File: config.mk
export PLATFORM = asap7
export DESIGN_NAME = spi_frm_engine_flat
export DESIGN_NICKNAME = d
export VERILOG_FILES = /design/src/rtl/spi_frm_pkg.sv /design/src/rtl/spi_frm_engine_if.sv /design/src/rtl/spi_crc_ser.sv /design/src/rtl/spi_frm_engine.sv /design/src/flat_wrapper.sv
export SDC_FILE = /design/constraint.sdc
export NUM_CORES = 1
export LEC_CHECK = 0
export BUFFER_PORTS_ARGS = -buffer_cell BUFx2_ASAP7_75t_R
export CORE_MARGIN = 0.75
export CORE_UTILIZATION = 53
export CORNER = TC
export CTS_CLUSTER_SIZE = 8
export DETAILED_ROUTE_END_ITERATION = 8
export GPL_TIMING_DRIVEN = 0
export PLACE_DENSITY = 0.77
export SLEW_MARGIN = 20
export SYNTH_ARGS = -nofsm -noshare
export SYNTH_HDL_FRONTEND = slang
export SYNTH_SLANG_ARGS = --single-unit
File: constraint.sdc
# times in ps, capacitances in fF
create_clock -name i_spi_sclk -period 220 [get_ports i_spi_sclk]
set_input_delay 44 -clock i_spi_sclk [delete_from_list [all_inputs] [get_ports i_spi_sclk]]
set_output_delay 44 -clock i_spi_sclk [all_outputs]
set_load 10 [all_outputs]
File: src/rtl/spi_frm_pkg.sv
// rtl/spi_frm_pkg.sv - shared constants, frame state type and CRC helpers for the SPI frame engine
// Purpose: field widths, CRC polynomial/seed, frame FSM state type, serial and word CRC functions.
// Ports: none (package).
package spi_frm_pkg;

  localparam int CMD_W   = 8;
  localparam int DATA_W  = 8;
  localparam int CRC_W   = 8;
  localparam logic [CRC_W-1:0] CRC_POLY = 8'h07;
  localparam logic [CRC_W-1:0] CRC_INIT = 8'h00;

  localparam int FRAME_W = CMD_W + DATA_W + CRC_W;
  localparam int PLD_W   = CMD_W + DATA_W;
  localparam int CNT_W   = $clog2(FRAME_W);
  localparam int IDX_W   = 4;

  typedef enum logic [1:0] {
    S_CMD  = 2'd0,
    S_DATA = 2'd1,
    S_CRC  = 2'd2
  } frm_state_e;

  // One MSB-first CRC step; the polynomial's top bit is implicit.
  function automatic logic [CRC_W-1:0] crc_step(input logic [CRC_W-1:0] crc, input logic din);
    logic fb;
    fb = crc[CRC_W-1] ^ din;
    crc_step = {crc[CRC_W-2:0], 1'b0} ^ (fb ? CRC_POLY : '0);
  endfunction

  // CRC over a full command+data payload, MSB first, from the frame seed.
  function automatic logic [CRC_W-1:0] crc_word(input logic [PLD_W-1:0] data);
    logic [CRC_W-1:0] c;
    c = CRC_INIT;
    for (int i = PLD_W - 1; i >= 0; i--) begin
      c = crc_step(c, data[i]);
    end
    crc_word = c;
  endfunction

endpackage

File: src/rtl/spi_frm_engine_if.sv
// rtl/spi_frm_engine_if.sv - SPI pad bundle between bus master and frame engine
// Purpose: groups chip select, MOSI and MISO of one SPI link.
// Ports: i_spi_csb (active-low select), i_spi_mosi (master data), o_spi_miso (slave data).
// Modports: master drives csb/mosi and reads miso; slave is the frame engine.
interface spi_frm_engine_if;

  logic i_spi_csb;
  logic i_spi_mosi;
  logic o_spi_miso;

  modport master (
    output i_spi_csb,
    output i_spi_mosi,
    input  o_spi_miso
  );

  modport slave (
    input  i_spi_csb,
    input  i_spi_mosi,
    output o_spi_miso
  );

endinterface

File: src/rtl/spi_crc_ser.sv
// rtl/spi_crc_ser.sv - serial CRC register with seed-load and step enable
// Purpose: accumulates an MSB-first CRC one bit per clock.
// Ports: i_clk, i_rst_n (async active-low), i_load (seed and absorb i_bit),
//        i_en (absorb i_bit into running value), i_bit, o_crc (current remainder).
module spi_crc_ser
  import spi_frm_pkg::*;
(
  input  logic             i_clk,
  input  logic             i_rst_n,
  input  logic             i_load,
  input  logic             i_en,
  input  logic             i_bit,
  output logic [CRC_W-1:0] o_crc
);

  logic [CRC_W-1:0] crc_q;
  logic [CRC_W-1:0] crc_d;

  // Load folds the first bit in directly so no cycle is spent on the seed.
  always_comb begin
    crc_d = crc_q;
    if (i_load) begin
      crc_d = crc_step(CRC_INIT, i_bit);
    end else if (i_en) begin
      crc_d = crc_step(crc_q, i_bit);
    end
  end

  always_ff @(posedge i_clk or negedge i_rst_n) begin
    if (!i_rst_n) begin
      crc_q <= CRC_INIT;
    end else begin
      crc_q <= crc_d;
    end
  end

  assign o_crc = crc_q;

endmodule

File: src/rtl/spi_frm_engine.sv
// rtl/spi_frm_engine.sv - SCLK-domain SPI mode-0 slave frame engine with burst and pipelined response
// Purpose: deserialises cmd/data/crc frames MSB first, checks the CRC, hands each frame to the
//          controller by toggle flag plus held data, and shifts the previous frame's response on MISO.
// Ports: i_spi_sclk (only clock), i_rst_n (async active-low), spi (slave modport: csb/mosi/miso),
//        i_rsp_pld (response payload), o_rx_cmd, o_rx_data, o_crc_ok, o_frm_tgl, o_burst_idx.
// Build option: SPI_RSP_CRC_EN appends a CRC of i_rsp_pld to the response; otherwise zeros.
module spi_frm_engine
  import spi_frm_pkg::*;
(
  input  logic              i_spi_sclk,
  input  logic              i_rst_n,
  spi_frm_engine_if.slave   spi,
  input  logic [PLD_W-1:0]  i_rsp_pld,
  output logic [CMD_W-1:0]  o_rx_cmd,
  output logic [DATA_W-1:0] o_rx_data,
  output logic              o_crc_ok,
  output logic              o_frm_tgl,
  output logic [IDX_W-1:0]  o_burst_idx
);

  localparam logic [CNT_W-1:0] CNT_LAST  = CNT_W'(FRAME_W - 1);
  localparam logic [CNT_W-1:0] CMD_LAST  = CNT_W'(CMD_W - 1);
  localparam logic [CNT_W-1:0] DATA_LAST = CNT_W'(PLD_W - 1);
  localparam logic [IDX_W-1:0] IDX_ONE   = IDX_W'(1);

  logic csb;
  logic mosi;
  logic win_rst_n;

  frm_state_e         state_q,     state_d;
  logic [CNT_W-1:0]   bit_cnt_q,   bit_cnt_d;
  logic               new_win_q,   new_win_d;
  logic [CNT_W-1:0]   tx_ptr_q,    tx_ptr_d;
  logic [FRAME_W-2:0] rx_sr_q,     rx_sr_d;
  logic [CMD_W-1:0]   rx_cmd_q,    rx_cmd_d;
  logic [DATA_W-1:0]  rx_data_q,   rx_data_d;
  logic               crc_ok_q,    crc_ok_d;
  logic               frm_tgl_q,   frm_tgl_d;
  logic [IDX_W-1:0]   burst_idx_q, burst_idx_d;
  logic [FRAME_W-1:0] rsp_q,       rsp_d;

  logic               frame_end;
  logic [FRAME_W-1:0] frame_w;
  logic [CRC_W-1:0]   rx_crc;
  logic [CRC_W-1:0]   rsp_crc;

  assign csb  = spi.i_spi_csb;
  assign mosi = spi.i_spi_mosi;

  // Framing state lives only while CSB is low; a deselect restarts the frame.
  assign win_rst_n = i_rst_n & ~csb;

  assign frame_end = (bit_cnt_q == CNT_LAST);
  assign frame_w   = {rx_sr_q, mosi};

  spi_crc_ser u_rx_crc (
    .i_clk   (i_spi_sclk),
    .i_rst_n (i_rst_n),
    .i_load  (bit_cnt_q == '0),
    .i_en    (state_q != S_CRC),
    .i_bit   (mosi),
    .o_crc   (rx_crc)
  );

`ifdef SPI_RSP_CRC_EN
  assign rsp_crc = crc_word(i_rsp_pld);
`else
  assign rsp_crc = '0;
`endif

  always_comb begin
    bit_cnt_d = frame_end ? '0 : bit_cnt_q + 1'b1;
    new_win_d = frame_end ? 1'b0 : new_win_q;
    state_d   = state_q;
    case (state_q)
      S_CMD:   if (bit_cnt_q == CMD_LAST)  state_d = S_DATA;
      S_DATA:  if (bit_cnt_q == DATA_LAST) state_d = S_CRC;
      S_CRC:   if (frame_end)              state_d = S_CMD;
      default: state_d = S_CMD;
    endcase
  end

  always_ff @(posedge i_spi_sclk or negedge win_rst_n) begin
    if (!win_rst_n) begin
      state_q   <= S_CMD;
      bit_cnt_q <= '0;
      new_win_q <= 1'b1;
    end else begin
      state_q   <= state_d;
      bit_cnt_q <= bit_cnt_d;
      new_win_q <= new_win_d;
    end
  end

  always_comb begin
    rx_sr_d     = {rx_sr_q[FRAME_W-3:0], mosi};
    rx_cmd_d    = rx_cmd_q;
    rx_data_d   = rx_data_q;
    crc_ok_d    = crc_ok_q;
    frm_tgl_d   = frm_tgl_q;
    burst_idx_d = burst_idx_q;
    rsp_d       = rsp_q;
    if (frame_end) begin
      rx_cmd_d    = frame_w[FRAME_W-1 -: CMD_W];
      rx_data_d   = frame_w[CRC_W +: DATA_W];
      crc_ok_d    = (rx_crc == frame_w[CRC_W-1:0]);
      frm_tgl_d   = ~frm_tgl_q;
      // The first frame of a window restarts the index rather than counting on.
      burst_idx_d = new_win_q ? IDX_ONE :
                    (&burst_idx_q ? burst_idx_q : burst_idx_q + 1'b1);
      rsp_d       = {i_rsp_pld, rsp_crc};
    end
  end

  always_ff @(posedge i_spi_sclk or negedge i_rst_n) begin
    if (!i_rst_n) begin
      rx_sr_q     <= '0;
      rx_cmd_q    <= '0;
      rx_data_q   <= '0;
      crc_ok_q    <= 1'b0;
      frm_tgl_q   <= 1'b0;
      burst_idx_q <= '0;
      rsp_q       <= '0;
    end else begin
      rx_sr_q     <= rx_sr_d;
      rx_cmd_q    <= rx_cmd_d;
      rx_data_q   <= rx_data_d;
      crc_ok_q    <= crc_ok_d;
      frm_tgl_q   <= frm_tgl_d;
      burst_idx_q <= burst_idx_d;
      rsp_q       <= rsp_d;
    end
  end

  // Pointer sits on the MSB while deselected so MISO is valid at CSB fall;
  // its wrap lines up with the frame-end reload of rsp_q.
  assign tx_ptr_d = (tx_ptr_q == '0) ? CNT_LAST : tx_ptr_q - 1'b1;

  always_ff @(negedge i_spi_sclk or negedge win_rst_n) begin
    if (!win_rst_n) begin
      tx_ptr_q <= CNT_LAST;
    end else begin
      tx_ptr_q <= tx_ptr_d;
    end
  end

  assign spi.o_spi_miso = rsp_q[tx_ptr_q];

  assign o_rx_cmd    = rx_cmd_q;
  assign o_rx_data   = rx_data_q;
  assign o_crc_ok    = crc_ok_q;
  assign o_frm_tgl   = frm_tgl_q;
  assign o_burst_idx = burst_idx_q;

endmodule

File: src/flat_wrapper.sv
// flat-port wrapper written by rule: the top's interface ports become plain ports
module spi_frm_engine_flat import spi_frm_pkg::*;
  (i_spi_sclk, i_rst_n, i_rsp_pld, o_rx_cmd, o_rx_data, o_crc_ok, o_frm_tgl, o_burst_idx, spi_i_spi_csb, spi_i_spi_mosi, spi_o_spi_miso);
  spi_frm_engine_if spi_i ();
  input  logic i_spi_sclk;
  input  logic i_rst_n;
  input  logic [PLD_W-1:0] i_rsp_pld;
  output logic [CMD_W-1:0] o_rx_cmd;
  output logic [DATA_W-1:0] o_rx_data;
  output logic o_crc_ok;
  output logic o_frm_tgl;
  output logic [IDX_W-1:0] o_burst_idx;
  input wire logic [$bits(spi_i.i_spi_csb)-1:0] spi_i_spi_csb;
  input wire logic [$bits(spi_i.i_spi_mosi)-1:0] spi_i_spi_mosi;
  output wire logic [$bits(spi_i.o_spi_miso)-1:0] spi_o_spi_miso;
  assign spi_i.i_spi_csb = spi_i_spi_csb;
  assign spi_i.i_spi_mosi = spi_i_spi_mosi;
  assign spi_o_spi_miso = spi_i.o_spi_miso;
  spi_frm_engine u_core (.i_spi_sclk(i_spi_sclk), .i_rst_n(i_rst_n), .spi(spi_i), .i_rsp_pld(i_rsp_pld), .o_rx_cmd(o_rx_cmd), .o_rx_data(o_rx_data), .o_crc_ok(o_crc_ok), .o_frm_tgl(o_frm_tgl), .o_burst_idx(o_burst_idx));
endmodule
==> results of run 1 <==
==> metrics by stage <==
| step | utilization, % | power (mW) | setup slack, ps | area (sq um) | std cells |
|---|---|---|---|---|---|
| 2_1_floorplan | - | 0.425 | -147 | 58.4 | 410 |
| 3_3_place_gp | 65.8 | 0.448 | -175 | 63.5 | 524 |
| 3_5_place_dp | 65.8 | 0.449 | -174 | 63.5 | 524 |
| 4_1_cts | 76.2 | 0.710 | -241 | 73.6 | 594 |
| 5_1_grt | 77.8 | 0.739 | -253 | 75.1 | 608 |
| 6_report | 77.8 | 0.717 | -244 | 75.1 | 608 |
==> cell usage in the layout, fill, tap and decap left out, types with 2 or more instances in the layout <==
cell type,n
DFFASRHQNx1,82
TIEHIx1,82
BUFx2,53
INVx1,49
BUFx3,30
BUFx6f,28
OA21x2,24
AO21x1,23
NAND2x2,20
INVx2,19
BUFx12f,14
XNOR2x2,11
AND2x2,10
OR3x1,10
OAI21x1,8
NOR2x1,8
OA211x2,8
NAND2x1,7
NOR2x2,6
AND3x1,4
XOR2x2,4
AOI22x1,4
AND4x1,4
OR2x2,3
AND2x4,3
AO22x1,3
AOI221x1,2
AOI21x1,2
BUFx4f,2
==> layout make-up <==
cell class / instances / area (sq um) / share of cell area, %
plain buffers: 11 / 1.98 / 2.64
clock buffers: 11 / 0.977 / 1.30
clock inverters: 10 / 0.948 / 1.26
inverters: 63 / 3.03 / 4.04
multi-input cells: 169 / 19.4 / 25.8
flip-flops and latches: 82 / 31.1 / 41.4
well taps: 72 / 2.10 / 2.80
tie cells: 82 / 3.59 / 4.77
repair buffers: 108 / 12.0 / 16.0
==> logic make-up (layout without fill, tap and decap cells) <==
kind of cell,Yosys count,after routing,synth area share (%)
AOI/OAI and AO/OA,75,75,15.3
xor gates and xnor gates,15,15,4.54
buffers and inverters,77,203,7.93
DFF,82,82,58.7
other,1,82,0.0826
and+or+nand+nor,79,79,13.5
==> report_power, final <==
part	total [mW]	leakage [nW]	switching, mW	internal, mW
sequential	0.353	14.3	0.0132	0.340
combinational	0.101	51.6	0.0580	0.0434
clock	0.262	1.82	0.175	0.0870
==> worst max path at each step <==
stage                     end  slack, ps  depth (start not counted)
6_report       spi_o_spi_miso       -244                          6
5_1_grt        spi_o_spi_miso       -253                          6
2_1_floorplan  spi_o_spi_miso       -147                          4
3_3_place_gp   spi_o_spi_miso       -175                          5
4_1_cts        spi_o_spi_miso       -241                          6
3_5_place_dp   spi_o_spi_miso       -174                          5
==> routing by layer <==
metal	wire length [um]	track usage, %	vias to the layer above
M1	-	-	1358
M2	329	20.3	2040
M3	581	22.0	241
M4	100	2.56	41
M5	33	2.74	0
M6	0	0	0
M7	0	0	-
==> repair_timing <==
item,4_1_cts,5_1_grt
pin swaps,10,5
hold endpoints to repair,91,24
gates cloned,7,1
hold buffers,18,7
setup buffers,25,11
setup endpoints to repair,76,70
==> state kept, by name, summed over array words and instances, names as in the netlist <==
signal,cells
u_core.o_rx_data,8
u_core.o_rx_cmd,8
u_core.state_q,2
u_core.new_win_q,1
u_core.tx_ptr_q,5
u_core.o_burst_idx,4
u_core.bit_cnt_q,5
u_core.o_crc_ok,1
u_core.o_frm_tgl,1
u_core.u_rx_crc.o_crc,8
u_core.rx_sr_q,23
u_core.rsp_q,16
==> worst max-delay path: stages, from the launching register on <==
cell	delay (ps)
DFFASRHQNx1	74
BUFx3	30
NAND2x1	8
OA211x2	34
OR3x1	30
AO22x2	27
BUFx6f	23
==> results.toml, run 1 <==
[status]
status = "finished, violations left"
violations = "setup timing"

[die]
die_x_um = 11.5
die-area_sq_um = 132
fp-row-count = 36
io-pin-count = 43
start_util_pct = 54.8
coreArea_sq_um = 96.6
die_y_um = 11.5

[detailed_routing]
drtIter0Drc = 82
num_vias = 3680
antenna_left = 0
firstDrtPassIters = 2
wl_per_cell_um = 1.72
drc_errors = 0
drt-total-wl_um = 1040
drt-vias-per-instance = 6.05

[hold_path]
hold_path_end = "u_core.rsp_q[11]"
min-delay-path-class = "input pin to flop"
hold_depth = 4
holdCritStartpoint = "i_rsp_pld[3]"

[cts]
cts_buffers = 9
clk_latency_ps = 69
ctsLongestPathBuffers = 2
h-tree-depth = 3
root_buffer = "BUFx2"
cts_sinks = 82
clkTransAtPathRegs_ps = 44
cts_tree = "built"

[place]
portBuffers = 42
gp_congestion = 0.535
dp_hpwl_um = 604

[timing]
max_slew_margin_pct = 65.2
finClkSkew_ps = 7.55
worst_pin_slew_ps = 111
slew_viol_final = 0
setup_viol = 59
finalSetupTns_ps = -1245
grt_setup_unrepaired = "true"
holdWs_ps = 3.81
setup_slack_ps = -244
hold_viol_final = 0

[worst_setup_path]
r2r-end = "u_core.o_rx_data[1]"
critPathMaxFanout = 4
worstPathArrival_ps = 420
worstSetupStartpoint = "u_core.tx_ptr_q[0]"
r2r_setup_slack_ps = -39
crit_path_start_kind = "flop"
cp.required_ps = 176
rr_startpoint = "u_core.bit_cnt_q[2]"
end_kind = "output port"
rr_worst_depth = 7
path_class = "flop to output port"

[synth]
netlist_area_sq_um = 53.0
synthFlopType = "DFFASRHQNx1"
syn_inst = 329
synth.most_common_cell = "DFFASRHQNx1"
synth-seq-cells = 82
synth_area_leader_cell = "DFFASRHQNx1"
netlist.area_leader.share_pct = 58.7
ys_seq_area_share_pct = 58.7
synth.area.top_cells = "DFFASRHQNx1 (59%), INVx1 (5.2%), OA21x2 (4.6%)"
async_flop_share_pct = 100
synth_area_per_cell_sq_um = 0.161
ys_warn_count = 1
netlist_top_cells_count = "DFFASRHQNx1 (82), INVx1 (63), NAND2x1 (27)"
synth_cell_types = 29

[global_routing]
grt_pass1_wl_um = 1660
grt_use_total_pct = 9.77
grt_overflow = 0
grt_max_degree = 70
grt_pass1_vias = 3570

[finish]
final_nets = 551
area_growth_pct = 41.8
final_layout_size_suffix_gt1_share_pct = 45.7
nFillCells = 394
antenna_cells = 0

[job]
drv_cap = 0

[pwr]
ir_drop_mv = 4.05
p_per_area_nw_per_um2 = 9550
p_leak_nw = 67.7
No activity file was read; power rests on OpenSTA's default activity.
==> run 2: changes to the inputs <==
--- a/config.mk
+++ b/config.mk
@@ -5,7 +5,7 @@
 export SDC_FILE = /design/constraint.sdc
 export NUM_CORES = 1
 export LEC_CHECK = 0
-export BUFFER_PORTS_ARGS = -buffer_cell BUFx2_ASAP7_75t_R
+export BUFFER_PORTS_ARGS = -buffer_cell BUFx4_ASAP7_75t_R
 export CORE_MARGIN = 0.75
 export CORE_UTILIZATION = 53
 export CORNER = TC
@@ -13,6 +13,7 @@
 export DETAILED_ROUTE_END_ITERATION = 8
 export GPL_TIMING_DRIVEN = 0
 export PLACE_DENSITY = 0.77
+export SKIP_LAST_GASP = 1
 export SLEW_MARGIN = 20
 export SYNTH_ARGS = -nofsm -noshare
 export SYNTH_HDL_FRONTEND = slang
==> run 2 against run 1 <==
- the run still ends with setup timing unresolved
- critical path depth unchanged
- non-clock buffer count down 7
- die area is the same
- worst hold slack improved by 2.2 ps
- cell count shrank 1.2%
- count of clock-buffer cells in the layout stayed put
- largest power group unchanged
- highest routed layer is now M6
==> results.toml, run 2 (synthesis gave the netlist of run 1 again) <==
[status]
status = "finished, violations left"
violations = "setup timing"

[cts]
cts_sinks = 82
clk_latency_ps = 70
ctsLongestPathBuffers = 2
cts_buffers = 9
clkTransAtPathRegs_ps = 46
root_buffer = "BUFx2"
cts_tree = "built"
h-tree-depth = 3

[detailed_routing]
antenna_left = 0
drc_errors = 0
drtIter0Drc = 72
num_vias = 3619
wl_per_cell_um = 1.70
drt-total-wl_um = 1020
firstDrtPassIters = 3
drt-vias-per-instance = 6.02

[worst_setup_path]
worstPathArrival_ps = 418
crit_path_start_kind = "flop"
slowest_delay_ps = 73
path_cells = "BUFx3, NAND2x1, OA211x2, OR3x1, AO22x2, BUFx6f"
cp.buffers_inverters = 2
critPathMaxFanout = 4
path_class = "flop to output port"
r2r-end = "u_core.o_burst_idx[2]"
end_kind = "output port"
cp.required_ps = 176
r2r_setup_slack_ps = -35
cpMaxStageDelayCell = "DFFASRHQNx1"
rr_startpoint = "u_core.bit_cnt_q[1]"
path_delay_family = "flip-flops"
rr_worst_depth = 5

[pwr]
power.total_uw = 725
ir_drop_mv = 3.58
p_per_area_nw_per_um2 = 9560
p_leak_nw = 69.1

[die]
die-area_sq_um = 132
fp-row-count = 36
coreArea_sq_um = 96.6
die_x_um = 11.5
die_y_um = 11.5
start_util_pct = 54.8
io-pin-count = 43

[global_routing]
grt_pass1_wl_um = 1680
grt_max_degree = 70
grt_overflow = 0
grt_pass1_vias = 3503
grt_use_total_pct = 9.88

[timing]
worst_pin_slew_ps = 135
finalSetupTns_ps = -1245
setup_slack_ps = -242
finClkSkew_ps = 7.90
slew_viol_final = 0
grt_setup_unrepaired = "true"
max_slew_margin_pct = 57.8
holdWs_ps = 6.03
hold_viol_final = 0
setup_viol = 67

[place]
placed_cells = 524
portBuffers = 42
place_ws_ps = -176
dp_hpwl_um = 612
gp_congestion = 0.528
place_area_sq_um = 64.7

[finish]
final_cell_mix = "DFFASRHQNx1 (82), TIEHIx1 (82), INVx1 (50)"
largest_register = "u_core.rx_sr_q"
area_growth_pct = 43.1
final_layout_size_suffix_gt1_share_pct = 45.9
nFillCells = 388
final_nets = 544
final_cells = 601
antenna_cells = 0
reg_top3 = "u_core.rx_sr_q: 23 flops, u_core.rsp_q: 16 flops"
largest_reg_flops = 23
stdcell_area_sq_um = 75.8
final_util_pct = 78.5

[job]
drv_cap = 0

[hold_path]
min-delay-path-class = "input pin to asynchronous set/reset pin"
## run 2: timing repair
item | in CTS | in global routing
pin swaps | 17 | 9
cloned | 9 | 0
hold buffers | 17 | 1
setup endpoints to repair | 75 | 72
hold endpoints to repair | 84 | 12
setup buffers | 26 | 8
## run 2: how the worst max path moves through the flow
stage                             from              to  slack (ps)  cells past startpoint
finish              u_core.tx_ptr_q[0]  spi_o_spi_miso        -242                      6
global route        u_core.tx_ptr_q[0]  spi_o_spi_miso        -254                      6
CTS                 u_core.tx_ptr_q[0]  spi_o_spi_miso        -241                      6
detailed placement  u_core.tx_ptr_q[0]  spi_o_spi_miso        -176                      5
global placement    u_core.tx_ptr_q[0]  spi_o_spi_miso        -176                      5
floorplan           u_core.tx_ptr_q[0]  spi_o_spi_miso        -147                      4
## run 2: power by group
group	internal [mW]	switching (mW)
Clock	0.0971	0.173
Sequential	0.340	0.0138
Combinational	0.0438	0.0569
Total	0.481	0.244
## run 2: final cells by class
class / instances / area (sq um) / share of cell area (%)
plain buffers: 13 / 2.49 / 3.29
tie cells: 82 / 3.59 / 4.73
clock buffers: 11 / 1.06 / 1.40
flip-flops and latches: 82 / 31.1 / 41.0
clock inverters: 10 / 1.12 / 1.48
well taps: 72 / 2.10 / 2.77
inverters: 63 / 3.02 / 3.98
multi-input cells: 169 / 19.8 / 26.1
repair buffers: 99 / 11.6 / 15.3
## run 2: per-layer routing
metal | vias up | track usage, % | routed length (um)
M6 | 0 | 0 | 2
M3 | 218 | 21.2 | 544
M2 | 2015 | 21.6 | 354
M1 | 1343 | - | -
M4 | 41 | 2.08 | 88
M7 | - | 0 | 0
M5 | 2 | 3.56 | 33
## run 2: worst reg2reg max path, delay by kind of cell, from the launching register on
kind / cells / stage delay (ps)
flops: 1 / 87
compound gates: 1 / 31
buf+inv: 1 / 29
simple gates: 3 / 91
==> run 3: changes to the inputs <==
--- a/config.mk
+++ b/config.mk
@@ -13,6 +13,7 @@
 export DETAILED_ROUTE_END_ITERATION = 8
 export GPL_TIMING_DRIVEN = 0
 export PLACE_DENSITY = 0.77
+export SKIP_CTS_REPAIR_TIMING = 1
 export SKIP_LAST_GASP = 1
 export SLEW_MARGIN = 20
 export SYNTH_ARGS = -nofsm -noshare
==> run 3 against run 2 <==
- the run still ends with setup timing unresolved
- count of clock-buffer cells in the layout stayed put
- combinational power hardly changed
- power fell by 0.29%
- cell count is 0.67% higher
- critical path depth did not move
- worst hold slack improved by 3.6 ps
- critical endpoint unchanged
- largest cell class unchanged
- largest power group unchanged
==> results.toml, run 3 (synthesis gave the netlist of run 1 again) <==
[finish]
final_util_pct = 77.9
area_growth_pct = 42.0
final_layout_size_suffix_gt1_share_pct = 44.3
largest_reg_flops = 23
antenna_cells = 0
reg_top3 = "u_core.rx_sr_q: 23 flops, u_core.rsp_q: 16 flops"
final_nets = 548
largest_register = "u_core.rx_sr_q"
final_cell_mix = "DFFASRHQNx1 (82), TIEHIx1 (82), INVx1 (50)"
final_cells = 605

[global_routing]
grt_overflow = 0
grt_pass1_vias = 3175
grt_max_degree = 71
grt_pass1_wl_um = 1420
grt_use_total_pct = 8.18

[hold_path]
holdCritStartpoint = "i_rsp_pld[7]"
min-delay-path-class = "input pin to flop"
hold_depth = 4
hold_path_end = "u_core.rsp_q[15]"

[job]
drv_cap = 0

[cts]
cts_buffers = 9
h-tree-depth = 3
cts_tree = "built"
cts_sinks = 82
clkTransAtPathRegs_ps = 44
clk_latency_ps = 68
root_buffer = "BUFx2"
ctsLongestPathBuffers = 2

[timing]
setup_slack_ps = -246
grt_setup_unrepaired = "true"
setup_viol = 52
worst_pin_slew_ps = 98.1
slew_viol_final = 0
hold_viol_final = 0
max_slew_margin_pct = 69.3
finClkSkew_ps = 7.28

[pwr]
p_leak_nw = 68.2
ir_drop_mv = 4.23
p_per_area_nw_per_um2 = 9610
power.total_uw = 723

[place]
dp_hpwl_um = 612
placed_cells = 524
gp_congestion = 0.528
portBuffers = 42

[detailed_routing]
wl_per_cell_um = 1.68
antenna_left = 0
firstDrtPassIters = 4
num_vias = 3579
drt-total-wl_um = 1020
drtIter0Drc = 77
drt-vias-per-instance = 5.92
drc_errors = 0

[worst_setup_path]
rr_worst_depth = 7
path_class = "flop to output port"
rr_startpoint = "u_core.bit_cnt_q[4]"
cp.required_ps = 176
r2r_setup_slack_ps = -52
end_kind = "output port"
r2r-end = "u_core.rsp_q[23]"
worstPathArrival_ps = 422
critPathMaxFanout = 6
crit_path_start_kind = "flop"

[status]
violations = "setup timing"
status = "finished, violations left"

[die]
io-pin-count = 43
die_x_um = 11.5
die-area_sq_um = 132
coreArea_sq_um = 96.6
die_y_um = 11.5
fp-row-count = 36
start_util_pct = 54.8
## run 3: power by group
| part | total, mW | internal, mW | switching (mW) |
|---|---|---|---|
| Sequential | 0.353 | 0.340 | 0.0128 |
| Clock | 0.269 | 0.0971 | 0.172 |
| Combinational | 0.101 | 0.0437 | 0.0573 |
## run 3: critical path, stage by stage (launching register included)
cell and delay, ps:
DFFASRHQNx1 79, BUFx3 29, NAND2x1 7, OA211x2 34, OR3x1 30, AO22x2 27, BUFx6f 23
## run 3: how the worst max path moves through the flow
stage / cells after the start / slack, ps / from / to
finish: 6 / -246 / u_core.tx_ptr_q[0] / spi_o_spi_miso
global route: 6 / -258 / u_core.tx_ptr_q[0] / spi_o_spi_miso
detailed placement: 5 / -176 / u_core.tx_ptr_q[0] / spi_o_spi_miso
floorplan: 4 / -147 / u_core.tx_ptr_q[0] / spi_o_spi_miso
global placement: 5 / -176 / u_core.tx_ptr_q[0] / spi_o_spi_miso
CTS: 5 / -262 / u_core.tx_ptr_q[0] / spi_o_spi_miso
## run 3: stage by stage
step / hold slack, ps / area [sq um] / worst slack (ps) / setup TNS (ps)
3_3_place_gp: 54.2 / 64.7 / -176 / -1628
2_1_floorplan: 22.8 / 58.4 / -147 / -714
3_5_place_dp: 55.1 / 64.7 / -176 / -1775
6_report: 9.59 / 75.2 / -246 / -2059
5_1_grt: 5.20 / 75.2 / -258 / -2495
4_1_cts: -20.9 / 66.9 / -262 / -2129
## run 3: per-layer routing
metal / up-vias / routed length, um / track usage, %
M4: 41 / 91 / 2.35
M7: - / 0 / 0
M6: 0 / 0 / 0
M5: 0 / 32 / 2.90
M2: 1975 / 353 / 17.5
M3: 211 / 537 / 17.4
M1: 1352 / - / -
## run 3: cell type report
type | instances | area [sq um]
Buffer | 12 | 2.11
Tie cell | 82 | 3.59
Fill cell | 390 | 21.4
Clock inverter | 10 | 1.12
Clock buffer | 11 | 1.06
Inverter | 63 | 3.02
Tap cell | 72 | 2.10
Sequential cell | 82 | 31.1
Multi-Input combinational cell | 169 | 19.2
Timing Repair Buffer | 104 | 12.0
